**config.mk**
```make
export PLATFORM = ihp-sg13g2
export DESIGN_NAME = dl_ant_deint_60m_flat
export DESIGN_NICKNAME = d
export VERILOG_FILES = /design/src/rtl/dl_ant_deint_60m_if.sv /design/src/rtl/dl_ant_deint_60m.sv /design/src/flat_wrapper.sv
export SDC_FILE = /design/constraint.sdc
export NUM_CORES = 1
export LEC_CHECK = 0
export BUFFER_PORTS_ARGS = -buffer_cell sg13g2_buf_2
export CAP_MARGIN = 20
export CORE_MARGIN = 20
export CORE_UTILIZATION = 40
export CTS_CLUSTER_SIZE = 7
export DETAILED_ROUTE_END_ITERATION = 16
export SYNTH_ARGS = -nofsm -noshare
export SYNTH_HDL_FRONTEND = slang
export SYNTH_SLANG_ARGS = --single-unit
export TNS_END_PERCENT = 1
```
**constraint.sdc**
```tcl
create_clock -name clk -period 1.8 [get_ports clk]
set_input_delay 0.09 -clock clk [delete_from_list [all_inputs] [get_ports clk]]
set_output_delay 0.09 -clock clk [all_outputs]
set_load 0.05 [all_outputs]
```
**src/rtl/dl_ant_deint_60m_if.sv**
```systemverilog
// Bus bundle between the downlink datapath and the antenna de-interleaver.
// The master drives the serial IQ side; the slave returns the parallel antenna word.
interface dl_ant_deint_60m_if;
    logic [31:0]  i_data;
    logic         i_ant8_sel;
    logic         i_fram_hd;
    logic         i_err_clr;
    logic [255:0] o_ant_data;
    logic         o_vld;
    logic         o_fram_hd;
    logic         o_lock;
    logic [15:0]  o_err_cnt;

    modport master (
        output i_data, i_ant8_sel, i_fram_hd, i_err_clr,
        input  o_ant_data, o_vld, o_fram_hd, o_lock, o_err_cnt
    );

    modport slave (
        input  i_data, i_ant8_sel, i_fram_hd, i_err_clr,
        output o_ant_data, o_vld, o_fram_hd, o_lock, o_err_cnt
    );
endinterface

```
**src/rtl/dl_ant_deint_60m.sv**
```systemverilog
// 8-antenna downlink de-interleaver: checks slot cadence (HUNT/SYNC/LOCK) and
// emits one masked 256-bit antenna group per 8 input words while locked.
//   state | meaning
//   HUNT  | waiting for any antenna-0 strobe, nothing captured
//   SYNC  | cadence seen, counting good boundaries, groups discarded
//   LOCK  | cadence trusted, completed groups are emitted
module dl_ant_deint_60m #(
    parameter int          P_LOCK_N   = 2,
    parameter logic [7:0]  P_ANT_MASK = 8'hFF
) (
    input  logic               clk,
    input  logic               asy_rst,
    dl_ant_deint_60m_if.slave  bus
);

    typedef enum logic [1:0] {HUNT, SYNC, LOCK} state_t;

    state_t       state;
    state_t       state_nxt;
    logic [2:0]   pos;
    logic [3:0]   good_cnt;
    logic [31:0]  shadow [0:6];
    logic         fram_lat;
    logic         err;
    logic         start;
    logic         cap;
    logic         done;
    logic [255:0] group_word;

    always_ff @(posedge clk or negedge asy_rst) begin
        if (!asy_rst) state <= HUNT;
        else          state <= state_nxt;
    end

    always_comb begin
        state_nxt = state;
        case (state)
            HUNT: if (bus.i_ant8_sel) state_nxt = SYNC;
            default: begin
                if (pos == 3'd0) begin
                    if (!bus.i_ant8_sel)
                        state_nxt = HUNT;
                    else if (state == SYNC && (5'(good_cnt) + 5'd1) == 5'(P_LOCK_N))
                        state_nxt = LOCK;
                end else if (bus.i_ant8_sel) begin
                    state_nxt = SYNC;
                end
            end
        endcase
    end

    always_comb begin
        err   = 1'b0;
        start = 1'b0;
        cap   = 1'b0;
        done  = 1'b0;
        bus.o_lock = (state == LOCK);
        case (state)
            HUNT: start = bus.i_ant8_sel;
            default: begin
                if (bus.i_ant8_sel) begin
                    start = 1'b1;
                    err   = (pos != 3'd0);
                end else if (pos == 3'd0) begin
                    err = 1'b1;
                end else begin
                    cap  = 1'b1;
                    done = (pos == 3'd7) && (state == LOCK);
                end
            end
        endcase
    end

    always_ff @(posedge clk or negedge asy_rst) begin
        if (!asy_rst) begin
            pos      <= 3'd0;
            good_cnt <= 4'd0;
            fram_lat <= 1'b0;
            for (int k = 0; k < 7; k++) shadow[k] <= '0;
        end else if (start) begin
            shadow[0] <= bus.i_data;
            fram_lat  <= bus.i_fram_hd;
            pos       <= 3'd1;
            if (state == HUNT || pos != 3'd0) good_cnt <= 4'd0;
            else if (state == SYNC)           good_cnt <= good_cnt + 4'd1;
        end else if (cap) begin
            if (pos != 3'd7) shadow[pos] <= bus.i_data;
            pos <= pos + 3'd1;
        end
    end

    // Lane 7 is taken straight from the bus so the group appears one cycle after slot 7.
    always_comb begin
        for (int k = 0; k < 8; k++) begin
            if (!P_ANT_MASK[k])
                group_word[32*k +: 32] = '0;
            else if (k == 7)
                group_word[32*k +: 32] = bus.i_data;
            else
                group_word[32*k +: 32] = shadow[k];
        end
    end

    always_ff @(posedge clk or negedge asy_rst) begin
        if (!asy_rst) begin
            bus.o_ant_data <= '0;
            bus.o_vld      <= 1'b0;
            bus.o_fram_hd  <= 1'b0;
            bus.o_err_cnt  <= 16'd0;
        end else begin
            bus.o_vld     <= done;
            bus.o_fram_hd <= done & fram_lat;
            if (done) bus.o_ant_data <= group_word;
            if (bus.i_err_clr)
                bus.o_err_cnt <= 16'd0;
            else if (err && bus.o_err_cnt != 16'hFFFF)
                bus.o_err_cnt <= bus.o_err_cnt + 16'd1;
        end
    end

endmodule
```
**src/flat_wrapper.sv**
```systemverilog
// flat-port wrapper written by rule: the top's interface ports become plain ports
module dl_ant_deint_60m_flat 
#(
    parameter int          P_LOCK_N   = 2,
    parameter logic [7:0]  P_ANT_MASK = 8'hFF
)
  (clk, asy_rst, bus_i_data, bus_i_ant8_sel, bus_i_fram_hd, bus_i_err_clr, bus_o_ant_data, bus_o_vld, bus_o_fram_hd, bus_o_lock, bus_o_err_cnt);
  dl_ant_deint_60m_if bus_i ();
  input  logic clk;
  input  logic asy_rst;
  input wire logic [$bits(bus_i.i_data)-1:0] bus_i_data;
  input wire logic [$bits(bus_i.i_ant8_sel)-1:0] bus_i_ant8_sel;
  input wire logic [$bits(bus_i.i_fram_hd)-1:0] bus_i_fram_hd;
  input wire logic [$bits(bus_i.i_err_clr)-1:0] bus_i_err_clr;
  output wire logic [$bits(bus_i.o_ant_data)-1:0] bus_o_ant_data;
  output wire logic [$bits(bus_i.o_vld)-1:0] bus_o_vld;
  output wire logic [$bits(bus_i.o_fram_hd)-1:0] bus_o_fram_hd;
  output wire logic [$bits(bus_i.o_lock)-1:0] bus_o_lock;
  output wire logic [$bits(bus_i.o_err_cnt)-1:0] bus_o_err_cnt;
  assign bus_i.i_data = bus_i_data;
  assign bus_i.i_ant8_sel = bus_i_ant8_sel;
  assign bus_i.i_fram_hd = bus_i_fram_hd;
  assign bus_i.i_err_clr = bus_i_err_clr;
  assign bus_o_ant_data = bus_i.o_ant_data;
  assign bus_o_vld = bus_i.o_vld;
  assign bus_o_fram_hd = bus_i.o_fram_hd;
  assign bus_o_lock = bus_i.o_lock;
  assign bus_o_err_cnt = bus_i.o_err_cnt;
  dl_ant_deint_60m #(.P_LOCK_N(P_LOCK_N), .P_ANT_MASK(P_ANT_MASK)) u_core (.clk(clk), .asy_rst(asy_rst), .bus(bus_i));
endmodule
```
==> impl_results.md, run 1 <==
- Syn Nets: around 1.3k
- Main synth FF type: dfrbpq_1
- Critical Path Source Type: register
- Syn-to-layout area delta: 22.1%
- Final wirelength: slightly below 70 mm
- Gr ovfl total: 0
- DR iter-0 viols: 290
- PwrDens: 739 mW/mm^2
- Port buffer count: just over 300
- Count leader, synth: dfrbpq_1
- Setup TNS: 0 ns
- Core Region: roughly 0.09 mm^2
- CP max stage cell: and4_1
- Critical Path RT: about 2.0 ns
- VDD IR-drop max: approximately 8.4 mV
- Vias in the first global route: approximately 12k
- Max Fclk: around 630 MHz
- Worst Path Arrival: roughly 1.8 ns
- Synth Cell Area: 0.0363 mm^2
- GRT Util Overall: 7.66%
- Share of the synthesized area in the top cell type: ~69%
- Worst hold path type: in2reg
- First-pass GRT wire length: 101 mm
- WL/cell: approximately 39 um
- Reg2Reg Setup Slack: a little over 0.2 ns
- Yosys cell types: 33
- Max-fanout violation count: 1
- Num CTS Buffers: 90
- Worst-Margin Slew: between 0.4 and 0.5 ns
- Die width: 341 um
- Initial DRT Pass Iterations: 4
- Max-Cap Viols: 0
- Core Rows: 79
- Final core occ: between 40% and 50%
- Die height: between 300 and 400 um
- Longest Clk Path Bufs: 3
- Share of cells above drive strength 1: a little over a quarter
- Failing checks: fanout limit
- Syn Area/Cell: 29.7 um^2
- Root buffer cell: buf_16
- CTS H-tree depth: 4
- Fill cells: about 4.6k
- Final Hold Fails: 0
- Post-DP HPWL: between 50 and 60 mm
- Largest cells by area after synthesis: dfrbpq_1 69%, mux2_1 24%, buf_8 2.1%
- Clk_skew: ~0.019 ns
- DR vias/cell: about 6.3
- Clock-pin slew on the worst setup and hold paths: approximately 0.020 ns
- CTS tree: done
- Syn Inst Count: approximately 1.2k
- Final slew viol count: 0
- FF+latch count, synth: 508
- CP endpoint kind: register
- Max transition margin: approximately 80%
- Synth cell count leaders: 508 x dfrbpq_1, 486 x mux2_1, 41 x buf_1
- DRC: 0
- Period utilization: around 89%
- Worst path most repeated cell: buf_2
- Status: complete, but fails checks
- Area leader, netlist: dfrbpq_1
- Routed vias: around 11k
- # clock sinks: a little over 500
- Critical path class: reg2reg
- Placed Cells: between 1.5k and 2k
- Largest net degree at the start of global routing: 17
- Initial antenna violation count: 0
- Finished Layout Cells: between 1.5k and 2k
- Cell breakdown of the critical path: inv_1 > nor2_1 > and4_1 > buf_8 > buf_2 > buf_2 > buf_1 > mux2_1
- Fin nets: around 1.8k
- Skew-Pair Late Insertion Delay: roughly 0.34 ns
- Leak Pwr: approximately 3200 nW
- Final ANT Viol Nets: 0
- N_taps: 0
- Endpoints failing setup: 0
- Die footprint: roughly 0.12 mm^2
- Part of the Yosys area used for sequential elements: 68.5%
- Fin crit period: approximately 1.6 ns
- Max incr delay on CP: 0.25 ns
- Routability Congestion: between 0.5 and 0.6
- Post-cts resize count: 0
- ANT cells: 0
- CP max FO: 8
- Yosys warns: 1
- Starting Density: 40.4%
- # IOs: between 300 and 400
- RSZ-0062 raised after global routing: no
-- cells by family (layout without fill, tap and decap cells) --
| logic type | count (synthesis) | count (layout) | synth area share (%) |
|---|---|---|---|
| buf+inv | 106 | 638 | 3.80 |
| flops | 508 | 508 | 68.5 |
| mux | 486 | 486 | 24.3 |
| simple gates | 86 | 86 | 2.25 |
| xor+xnor | 6 | 6 | 0.240 |
| compound gates | 31 | 31 | 0.909 |
-- cell usage in the layout, fill, tap and decap left out, types with 11 or more instances in the layout --
master,synthesis,layout
dlygate4sd3_1,0,27
nor2_1,17,17
buf_2,18,338
nand2_1,13,13
mux2_1,486,486
buf_1,41,150
o21ai_1,13,13
dfrbpq_1,508,508
buf_16,0,97
buf_8,33,11
nor3_1,11,11
-- where the power goes --
part | switching, W | total (W) | internal [W]
Clock | 0.00350 | 0.0114 | 0.00785
Sequential | 0.000804 | 0.0189 | 0.0181
Combinational | 0.00103 | 0.00252 | 0.00149
-- stage by stage --
step	power (W)	hold WS, ns	setup WS [ns]	area [um^2]
after global placement	0.0215	0.245	0.282	39500
after CTS	0.0329	0.000177	0.193	44200
after floorplan	0.0206	0.187	0.305	36300
after global routing	0.0337	0.00615	0.0684	44300
final	0.0328	0.0533	0.203	44300
after detailed placement	0.0215	0.245	0.216	39500
-- final cells by class --
class / instances / area (um^2) / area share, %
clock buffer: 98 / 4420 / 9.97
sequential: 508 / 24900 / 56.1
timing repair buffer: 533 / 4950 / 11.2
multi-input combinational: 609 / 10100 / 22.7
inverter: 7 / 38.1 / 0.0859
-- metal layers --
layer	part of all wire [%]	vias up	track usage [%]	wire length [um]
Metal5	0.054	-	0	37
Metal4	0.84	2	0	577
Metal3	48	82	13.2	32900
Metal2	51	5214	17.9	35500
Metal1	-	5784	-	-
-- final timing paths --
check / start / to / cells after the start
min: bus_i_data[4] / u_core.group_word[4] / 2
max reg2reg: u_core.state[1] / u_core.bus.o_ant_data[167] / 8
min in group asynchronous: asy_rst / u_core.group_word[35] / 2
max: u_core.state[1] / u_core.bus.o_ant_data[167] / 8
max in group asynchronous: asy_rst / u_core.bus.o_ant_data[135] / 5
min reg2reg: u_core.fram_lat / u_core.bus.o_fram_hd / 1
-- what timing repair did --
item | CTS | global route
hold endpoints to repair | 47 | 50
hold buffers | 15 | 12
endpoints found under the setup margin | 0 | 0
setup buffers | 0 | 0
-- registers in the layout (all words and copies together) (netlist names) --
| name | flops |
|---|---|
| u_core.bus.o_ant_data | 256 |
| u_core.bus.o_err_cnt | 16 |
| u_core.bus.o_fram_hd | 1 |
| u_core.bus.o_vld | 1 |
| u_core.fram_lat | 1 |
| u_core.good_cnt | 4 |
| u_core.group_word | 224 |
| u_core.pos | 3 |
| u_core.state | 2 |
-- worst max-delay path: cells and delay by family, from the launching register on --
family	cells	cell delay, ns
buffers and inverters	5	0.66
AND/OR/NAND/NOR	2	0.37
flip-flops	1	0.23
multiplexers	1	0.22
Power figures use the tool's default switching activity.
==> run 2, diff against run 1 <==
--- a/config.mk
+++ b/config.mk
@@ -7,10 +7,11 @@
 export LEC_CHECK = 0
 export BUFFER_PORTS_ARGS = -buffer_cell sg13g2_buf_2
 export CAP_MARGIN = 20
-export CORE_MARGIN = 20
-export CORE_UTILIZATION = 40
+export CORE_MARGIN = 30
+export CORE_UTILIZATION = 56
 export CTS_CLUSTER_SIZE = 7
 export DETAILED_ROUTE_END_ITERATION = 16
+export PLACE_DENSITY = 0.82
 export SYNTH_ARGS = -nofsm -noshare
 export SYNTH_HDL_FRONTEND = slang
 export SYNTH_SLANG_ARGS = --single-unit
==> constraint.sdc (replaced) <==
create_clock -name clk -period 1.6 [get_ports clk]
set_input_delay 0.08 -clock clk [delete_from_list [all_inputs] [get_ports clk]]
set_output_delay 0.08 -clock clk [all_outputs]
set_load 0.05 [all_outputs]
==> impl_results.md, run 2 (synthesis results as in run 1) <==
- Status: complete, but fails checks
- Failing checks: fanout limit
- Die height: 315 um (-7.8%)
- CTS H-tree depth: 4 (unchanged)
- Num CTS Buffers: 90 (unchanged)
- Placed Cells: 1624 (-0.37%)
- Fin crit period: 1.51 ns (-0.0854 ns)
- Fill cells: 2403 (-48%)
- R2R depth: 7 (-1)
- Worst-Margin Slew: 0.336 ns (-0.107 ns)
- Final slew viol count: 0 (unchanged)
- Pre-CTS setup slack: 0.106 ns (-0.111 ns)
- Skew-Pair Late Insertion Delay: 0.41 ns (+0.07 ns)
- CTS tree: done
- Fin nets: 1787 (+0.056%)
- GRT Util Overall: 9.49% (+1.8 points)
- Routability Congestion: 0.565 (+2.8%)
- Period utilization: 94.5% (+5.7 points)
- Endpoints failing setup: 0 (unchanged)
- PwrDens: 833 mW/mm^2 (+13%)
- Critical Path Source Type: register
- Routed vias: 11.6k (+4.3%)
- Worst hold path type: in2async
- Clk_skew: 0.00962 ns (-0.00940 ns)
- Top reg by flops: u_core.bus.o_ant_data
- Final wirelength: 73.7 mm (+6.7%)
- Root buffer cell: buf_8
- Total power: 0.0370 W (+13%)
- Port buffer count: 311 (unchanged)
- Wl on Metal2: 39.6 mm (+12%)
- Starting Density: 56.4% (+16 points)
- Core Rows: 67 (-15%)
- Die width: 315 um (-7.8%)
- Max reg flops: 256 (unchanged)
- CP endpoint kind: register
- Max Fclk: 662 MHz (+5.7%)
- Max transition margin: 86.6% (+4.3 points)
- Reg2Reg Launch Point: u_core.state[0]
- Worst r2r dst: u_core.bus.o_ant_data[141]
- Max-Cap Viols: 0 (unchanged)
- DRC: 0 (unchanged)
- Leak Pwr: 1690 nW (-48%)
- N_taps: 0 (unchanged)
- Largest net degree at the start of global routing: 17 (unchanged)
- Vias in the first global route: 12.6k (+1.9%)
- Initial DRT Pass Iterations: 5 (+1)
- Die footprint: 0.0990 mm^2 (-15%)
- Share of cells above drive strength 1: 27.1% (+0.67 points)
- Finished Layout Cells: 1756 (+0.057%)
- Worst Path Arrival: 1.79 ns (about the same)
- CP max FO: 8 (unchanged)
- Most common cell after layout, fill and taps aside: dfrbpq_1
- Gr ovfl total: 0 (unchanged)
- Seq. cell area: 0.0249 mm^2 (unchanged)
- Post-cts resize count: 0 (unchanged)
- # clock sinks: 508 (unchanged)
- Longest Clk Path Bufs: 3 (unchanged)
- Max-fanout violation count: 1 (unchanged)
- Syn-to-layout area delta: 22.4%
- First-pass GRT wire length: 106 mm (+5.1%)
- CP max stage cell: and4_1
- RSZ-0062 raised after global routing: no
- WL/cell: 41.9 um (+6.7%)
- Setup TNS: 0 ns (unchanged)
- Metal4 WL: 1.03 mm (+78%)
- DR iter-0 viols: 628 (+120%)
- Most frequent cells in the layout: 508 x dfrbpq_1, 486 x mux2_1, 348 x buf_2
- Critical Path RT: 1.88 ns (-0.13 ns)
- VDD IR-drop max: 10.8 mV (+29%)
- Worst path most repeated cell: buf_8
- Post-DP HPWL: 52.7 mm (+2.0%)
- Final Hold Fails: 0 (unchanged)
- Max incr delay on CP: 0.26 ns (about the same)
- Final WS setup: 0.0885 ns (-0.115 ns)
- Core Region: 0.0644 mm^2 (-28%)
- Reg2Reg Setup Slack: 0.09 ns (-0.11 ns)
- DR vias/cell: 6.58 (+4.2%)
- Final ANT Viol Nets: 0 (unchanged)
- Cell breakdown of the critical path: nor2_1 > and4_1 > buf_8 > buf_8 > buf_2 > buf_1 > mux2_1
- Initial antenna violation count: 0 (unchanged)
- Metal3 wire len: 33.0 mm (+0.24%)
- Area occupied by multi-input gates: 0.0101 mm^2 (unchanged)
- ANT cells: 0 (unchanged)
- Critical path class: reg2reg
- Clock-pin slew on the worst setup and hold paths: 0.02 ns (about the same)
- # IOs: 312 (unchanged)
run 2: cell count changes in the layout (fill, tap and decap cells not counted), sizes merged:
| cell | delta |
|---|---|
| dlygate4sd3 | +7 |
| buf | -6 |
run 2: report_power, final:
part           internal [W]  switching [W]
clock               0.00879        0.00396
sequential           0.0204       0.000968
combinational       0.00172        0.00124
run 2: metal layers:
| metal | vias to the layer above | share of wire (%) | global-route usage, % |
|---|---|---|---|
| Metal1 | 5794 | - | - |
| Metal2 | 5581 | 54 | 23.4 |
| Metal3 | 176 | 45 | 15.2 |
| Metal4 | 6 | 1.4 | 0.116 |
| Metal5 | - | 0.052 | 0 |
run 2: timing repair:
action | CTS | global route
hold buffers | 34 | 0
endpoints found under the hold margin | 262 | 0
setup buffers | 0 | 0
run 2: through the flow:
stage | instance area (um^2) | hold WS [ns] | utilization [%]
finish | 44400 | 0.0874 | 69.0
global placement | 39500 | 0.257 | 61.3
floorplan | 36300 | 0.177 | -
detailed placement | 39500 | 0.265 | 61.3
CTS | 44400 | 0.0479 | 69.0
global route | 44400 | 0.0782 | 69.0
run 2: layout make-up:
cell class              instances  share of cell area [%]
inverters                       7                  0.0857
flip-flops and latches        508                    56.0
repair buffers                534                    11.4
multi-input cells             609                    22.6
clock buffers                  98                    9.91
run 2: worst max path at each step:
stage,startpoint,end,slack (ns),cells past startpoint
final,u_core.state[0],u_core.bus.o_ant_data[141],0.09,7
after global routing,u_core.pos[2],u_core.bus.o_ant_data[141],0.01,7
after CTS,u_core.state[0],u_core.bus.o_ant_data[141],0.11,7
after detailed placement,u_core.state[0],u_core.bus.o_ant_data[141],0.11,7
after global placement,u_core.state[1],u_core.group_word[203],0.22,7
after floorplan,u_core.state[1],u_core.bus.o_ant_data[100],0.10,8
run 2: worst max-delay path, delay by kind of cell, from the launching register on:
family / cells / cell delay, ns
AND/OR/NAND/NOR: 2 / 0.42
multiplexers: 1 / 0.21
buffers and inverters: 4 / 0.51
flip-flops: 1 / 0.24
==> run 3, diff against run 2 <==
--- a/config.mk
+++ b/config.mk
@@ -7,11 +7,11 @@
 export LEC_CHECK = 0
 export BUFFER_PORTS_ARGS = -buffer_cell sg13g2_buf_2
 export CAP_MARGIN = 20
-export CORE_MARGIN = 30
-export CORE_UTILIZATION = 56
+export CORE_UTILIZATION = 51
 export CTS_CLUSTER_SIZE = 7
 export DETAILED_ROUTE_END_ITERATION = 16
-export PLACE_DENSITY = 0.82
+export PLACE_DENSITY = 0.78
+export REMOVE_ABC_BUFFERS = 1
 export SYNTH_ARGS = -nofsm -noshare
 export SYNTH_HDL_FRONTEND = slang
 export SYNTH_SLANG_ARGS = --single-unit
==> constraint.sdc (replaced) <==
create_clock -name clk -period 1.3 [get_ports clk]
set_input_delay 0.065 -clock clk [delete_from_list [all_inputs] [get_ports clk]]
set_output_delay 0.065 -clock clk [all_outputs]
set_load 0.05 [all_outputs]
==> impl_results.md, run 3 (synthesis results as in run 1) <==
- Core Rows: 70 (+4.5%)
- Max Fclk: 802 MHz (+21%)
- Die width: 302 um (-4.1%)
- Most frequent cells in the layout: 507 x dfrbpq_1, 486 x mux2_1, 356 x buf_2
- DR vias/cell: 6.32 (-4.0%)
- ANT cells: 0 (unchanged)
- Placed Cells: 1661 (+2.3%)
- Largest net degree at the start of global routing: 17 (unchanged)
- # IOs: 312 (unchanged)
- Most common cell after layout, fill and taps aside: dfrbpq_1
- Vias in the first global route: 12.7k (+0.54%)
- Gr ovfl total: 0 (unchanged)
- Total power: 0.0457 W (+23%)
- RSZ-0062 raised after global routing: yes
- Worst-Margin Slew: 0.362 ns (+0.0266 ns)
- Max-Cap Viols: 0 (unchanged)
- Metal3 wire len: 30.3 mm (-8.2%)
- First-pass GRT wire length: 100 mm (-5.5%)
- Critical Path RT: 1.59 ns (-0.29 ns)
- Worst hold path type: in2async
- Metal4 WL: 637 um (-38%)
- Post-DP HPWL: 48.9 mm (-7.3%)
- Pre-CTS setup slack: -0.231 ns (-0.337 ns)
- Worst Path Arrival: 1.53 ns (-0.26 ns)
- Final WS setup: 0.0528 ns (-0.0357 ns)
- PwrDens: 1010 mW/mm^2 (+21%)
- Failing checks: fanout limit
- Longest Clk Path Bufs: 3 (unchanged)
- Root buffer cell: buf_8
- Wl on Metal2: 37.0 mm (-6.5%)
- Clk_skew: 0.00874 ns (-0.000886 ns)
- Max reg flops: 256 (unchanged)
- Max transition margin: 85.6% (-1.1 points)
- Final hold slack: 0.0948 ns (+0.00734 ns)
- CP max FO: 7 (-1)
- Post-route cell area: 0.0455 mm^2 (+2.3%)
- Final slew viol count: 0 (unchanged)
- Skew-Pair Late Insertion Delay: 0.41 ns (about the same)
- Core Region: 0.0705 mm^2 (+9.4%)
- Critical Path Source Type: register
- Syn-to-layout area delta: 25.2%
- Final ANT Viol Nets: 0 (unchanged)
- Finished Layout Cells: 1806 (+2.8%)
- Status: complete, but fails checks
- Leak Pwr: 2030 nW (+20%)
- Max-fanout violation count: 1 (unchanged)
- CTS tree: done
- DRC: 0 (unchanged)
- Final Hold Fails: 0 (unchanged)
- Die height: 302 um (-4.1%)
- Num CTS Buffers: 90 (unchanged)
- Routed vias: 11.4k (-1.3%)
- Share of cells above drive strength 1: 29.7% (+2.6 points)
- Critical path class: reg2reg
- CTS H-tree depth: 4 (unchanged)
- CP endpoint kind: register
- Initial antenna violation count: 0 (unchanged)
- Starting Density: 51.5% (-4.8 points)
- Fill cells: 2839 (+18%)
- N_taps: 0 (unchanged)
- Fin nets: 1837 (+2.8%)
- Die footprint: 0.0911 mm^2 (-8.0%)
- GRT Util Overall: 9.55% (+0.050 points)
- Final wirelength: 68.0 mm (-7.7%)
- Initial DRT Pass Iterations: 4 (-1)
- Routability Congestion: 0.534 (-5.6%)
- Endpoints failing setup: 0 (unchanged)
- Top reg by flops: u_core.bus.o_ant_data
- Post-DP Area: 0.0402 mm^2 (+1.8%)
- # clock sinks: 508 (unchanged)
- Port buffer count: 311 (unchanged)
- VDD IR-drop max: 13.3 mV (+23%)
- DR iter-0 viols: 487 (-22%)
- WL/cell: 37.6 um (-10%)
- Clock-pin slew on the worst setup and hold paths: 0.02 ns (about the same)
- Period utilization: 95.9% (+1.5 points)
- Fin crit period: 1.25 ns (-0.264 ns)
[run 3: cell types whose count changed in the layout (fill, tap and decap cells not counted), sizes merged]
| cell | before | now |
|---|---|---|
| dlygate4sd3 | 34 | 35 |
| buf | 598 | 647 |
[run 3: metal layers]
layer	share of wire [%]	track usage [%]	vias to the layer above
Metal1	-	-	5889
Metal2	54	23.5	5435
Metal3	45	15.4	82
Metal4	0.94	0	0
Metal5	0	0	-
[run 3: final cells by class]
class / count / area (um^2) / area share (%)
Sequential cell: 508 / 24900 / 54.8
Timing Repair Buffer: 584 / 6050 / 13.3
Clock buffer: 98 / 4400 / 9.68
Inverter: 7 / 38.1 / 0.0838
Multi-Input combinational cell: 609 / 10100 / 22.2
[run 3: worst max-delay path: stages, from the launching register on]
cell and delay (ns):
dfrbpq_2 0.20, nor2b_2 0.13, and4_2 0.23, buf_8 0.11, buf_2 0.10, buf_1 0.15, mux2_1 0.20
[run 3: per-stage QoR]
stage | utilization [%] | setup TNS [ns]
5_1_grt | 64.5 | -0.244
6_report | 64.5 | 0
3_5_place_dp | 57.0 | -12.38
3_3_place_gp | 57.0 | 0
2_1_floorplan | - | -1099.02
4_1_cts | 64.2 | 0
[run 3: timing repair]
action / CTS / global route
setup buffers: 0 / 12
resized for setup: 21 / 17
pin swaps: 2 / 6
endpoints found under the setup margin: 151 / 177
endpoints found under the hold margin: 262 / 0
hold buffers: 35 / 0
[run 3: power breakdown]
| group | internal (W) | switching, W |
|---|---|---|
| logic | 0.00229 | 0.00156 |
| clock network | 0.0108 | 0.00483 |
| registers | 0.0251 | 0.00115 |
| total | 0.0382 | 0.00755 |
[run 3: path summary, 6_finish.rpt]
path / from / end / slack, ns / cells past startpoint
hold reg to reg: u_core.fram_lat / u_core.bus.o_fram_hd / 0.27 / 1
hold / removal: asy_rst / u_core.bus.o_ant_data[245] / 0.09 / 2
setup / recovery: u_core.pos[2] / u_core.bus.o_ant_data[101] / 0.05 / 6
min in group clk: bus_i_err_clr / u_core.bus.o_err_cnt[15] / 0.15 / 3
setup reg to reg: u_core.pos[2] / u_core.bus.o_ant_data[101] / 0.05 / 6
max in group asynchronous: asy_rst / u_core.pos[1] / 0.78 / 4
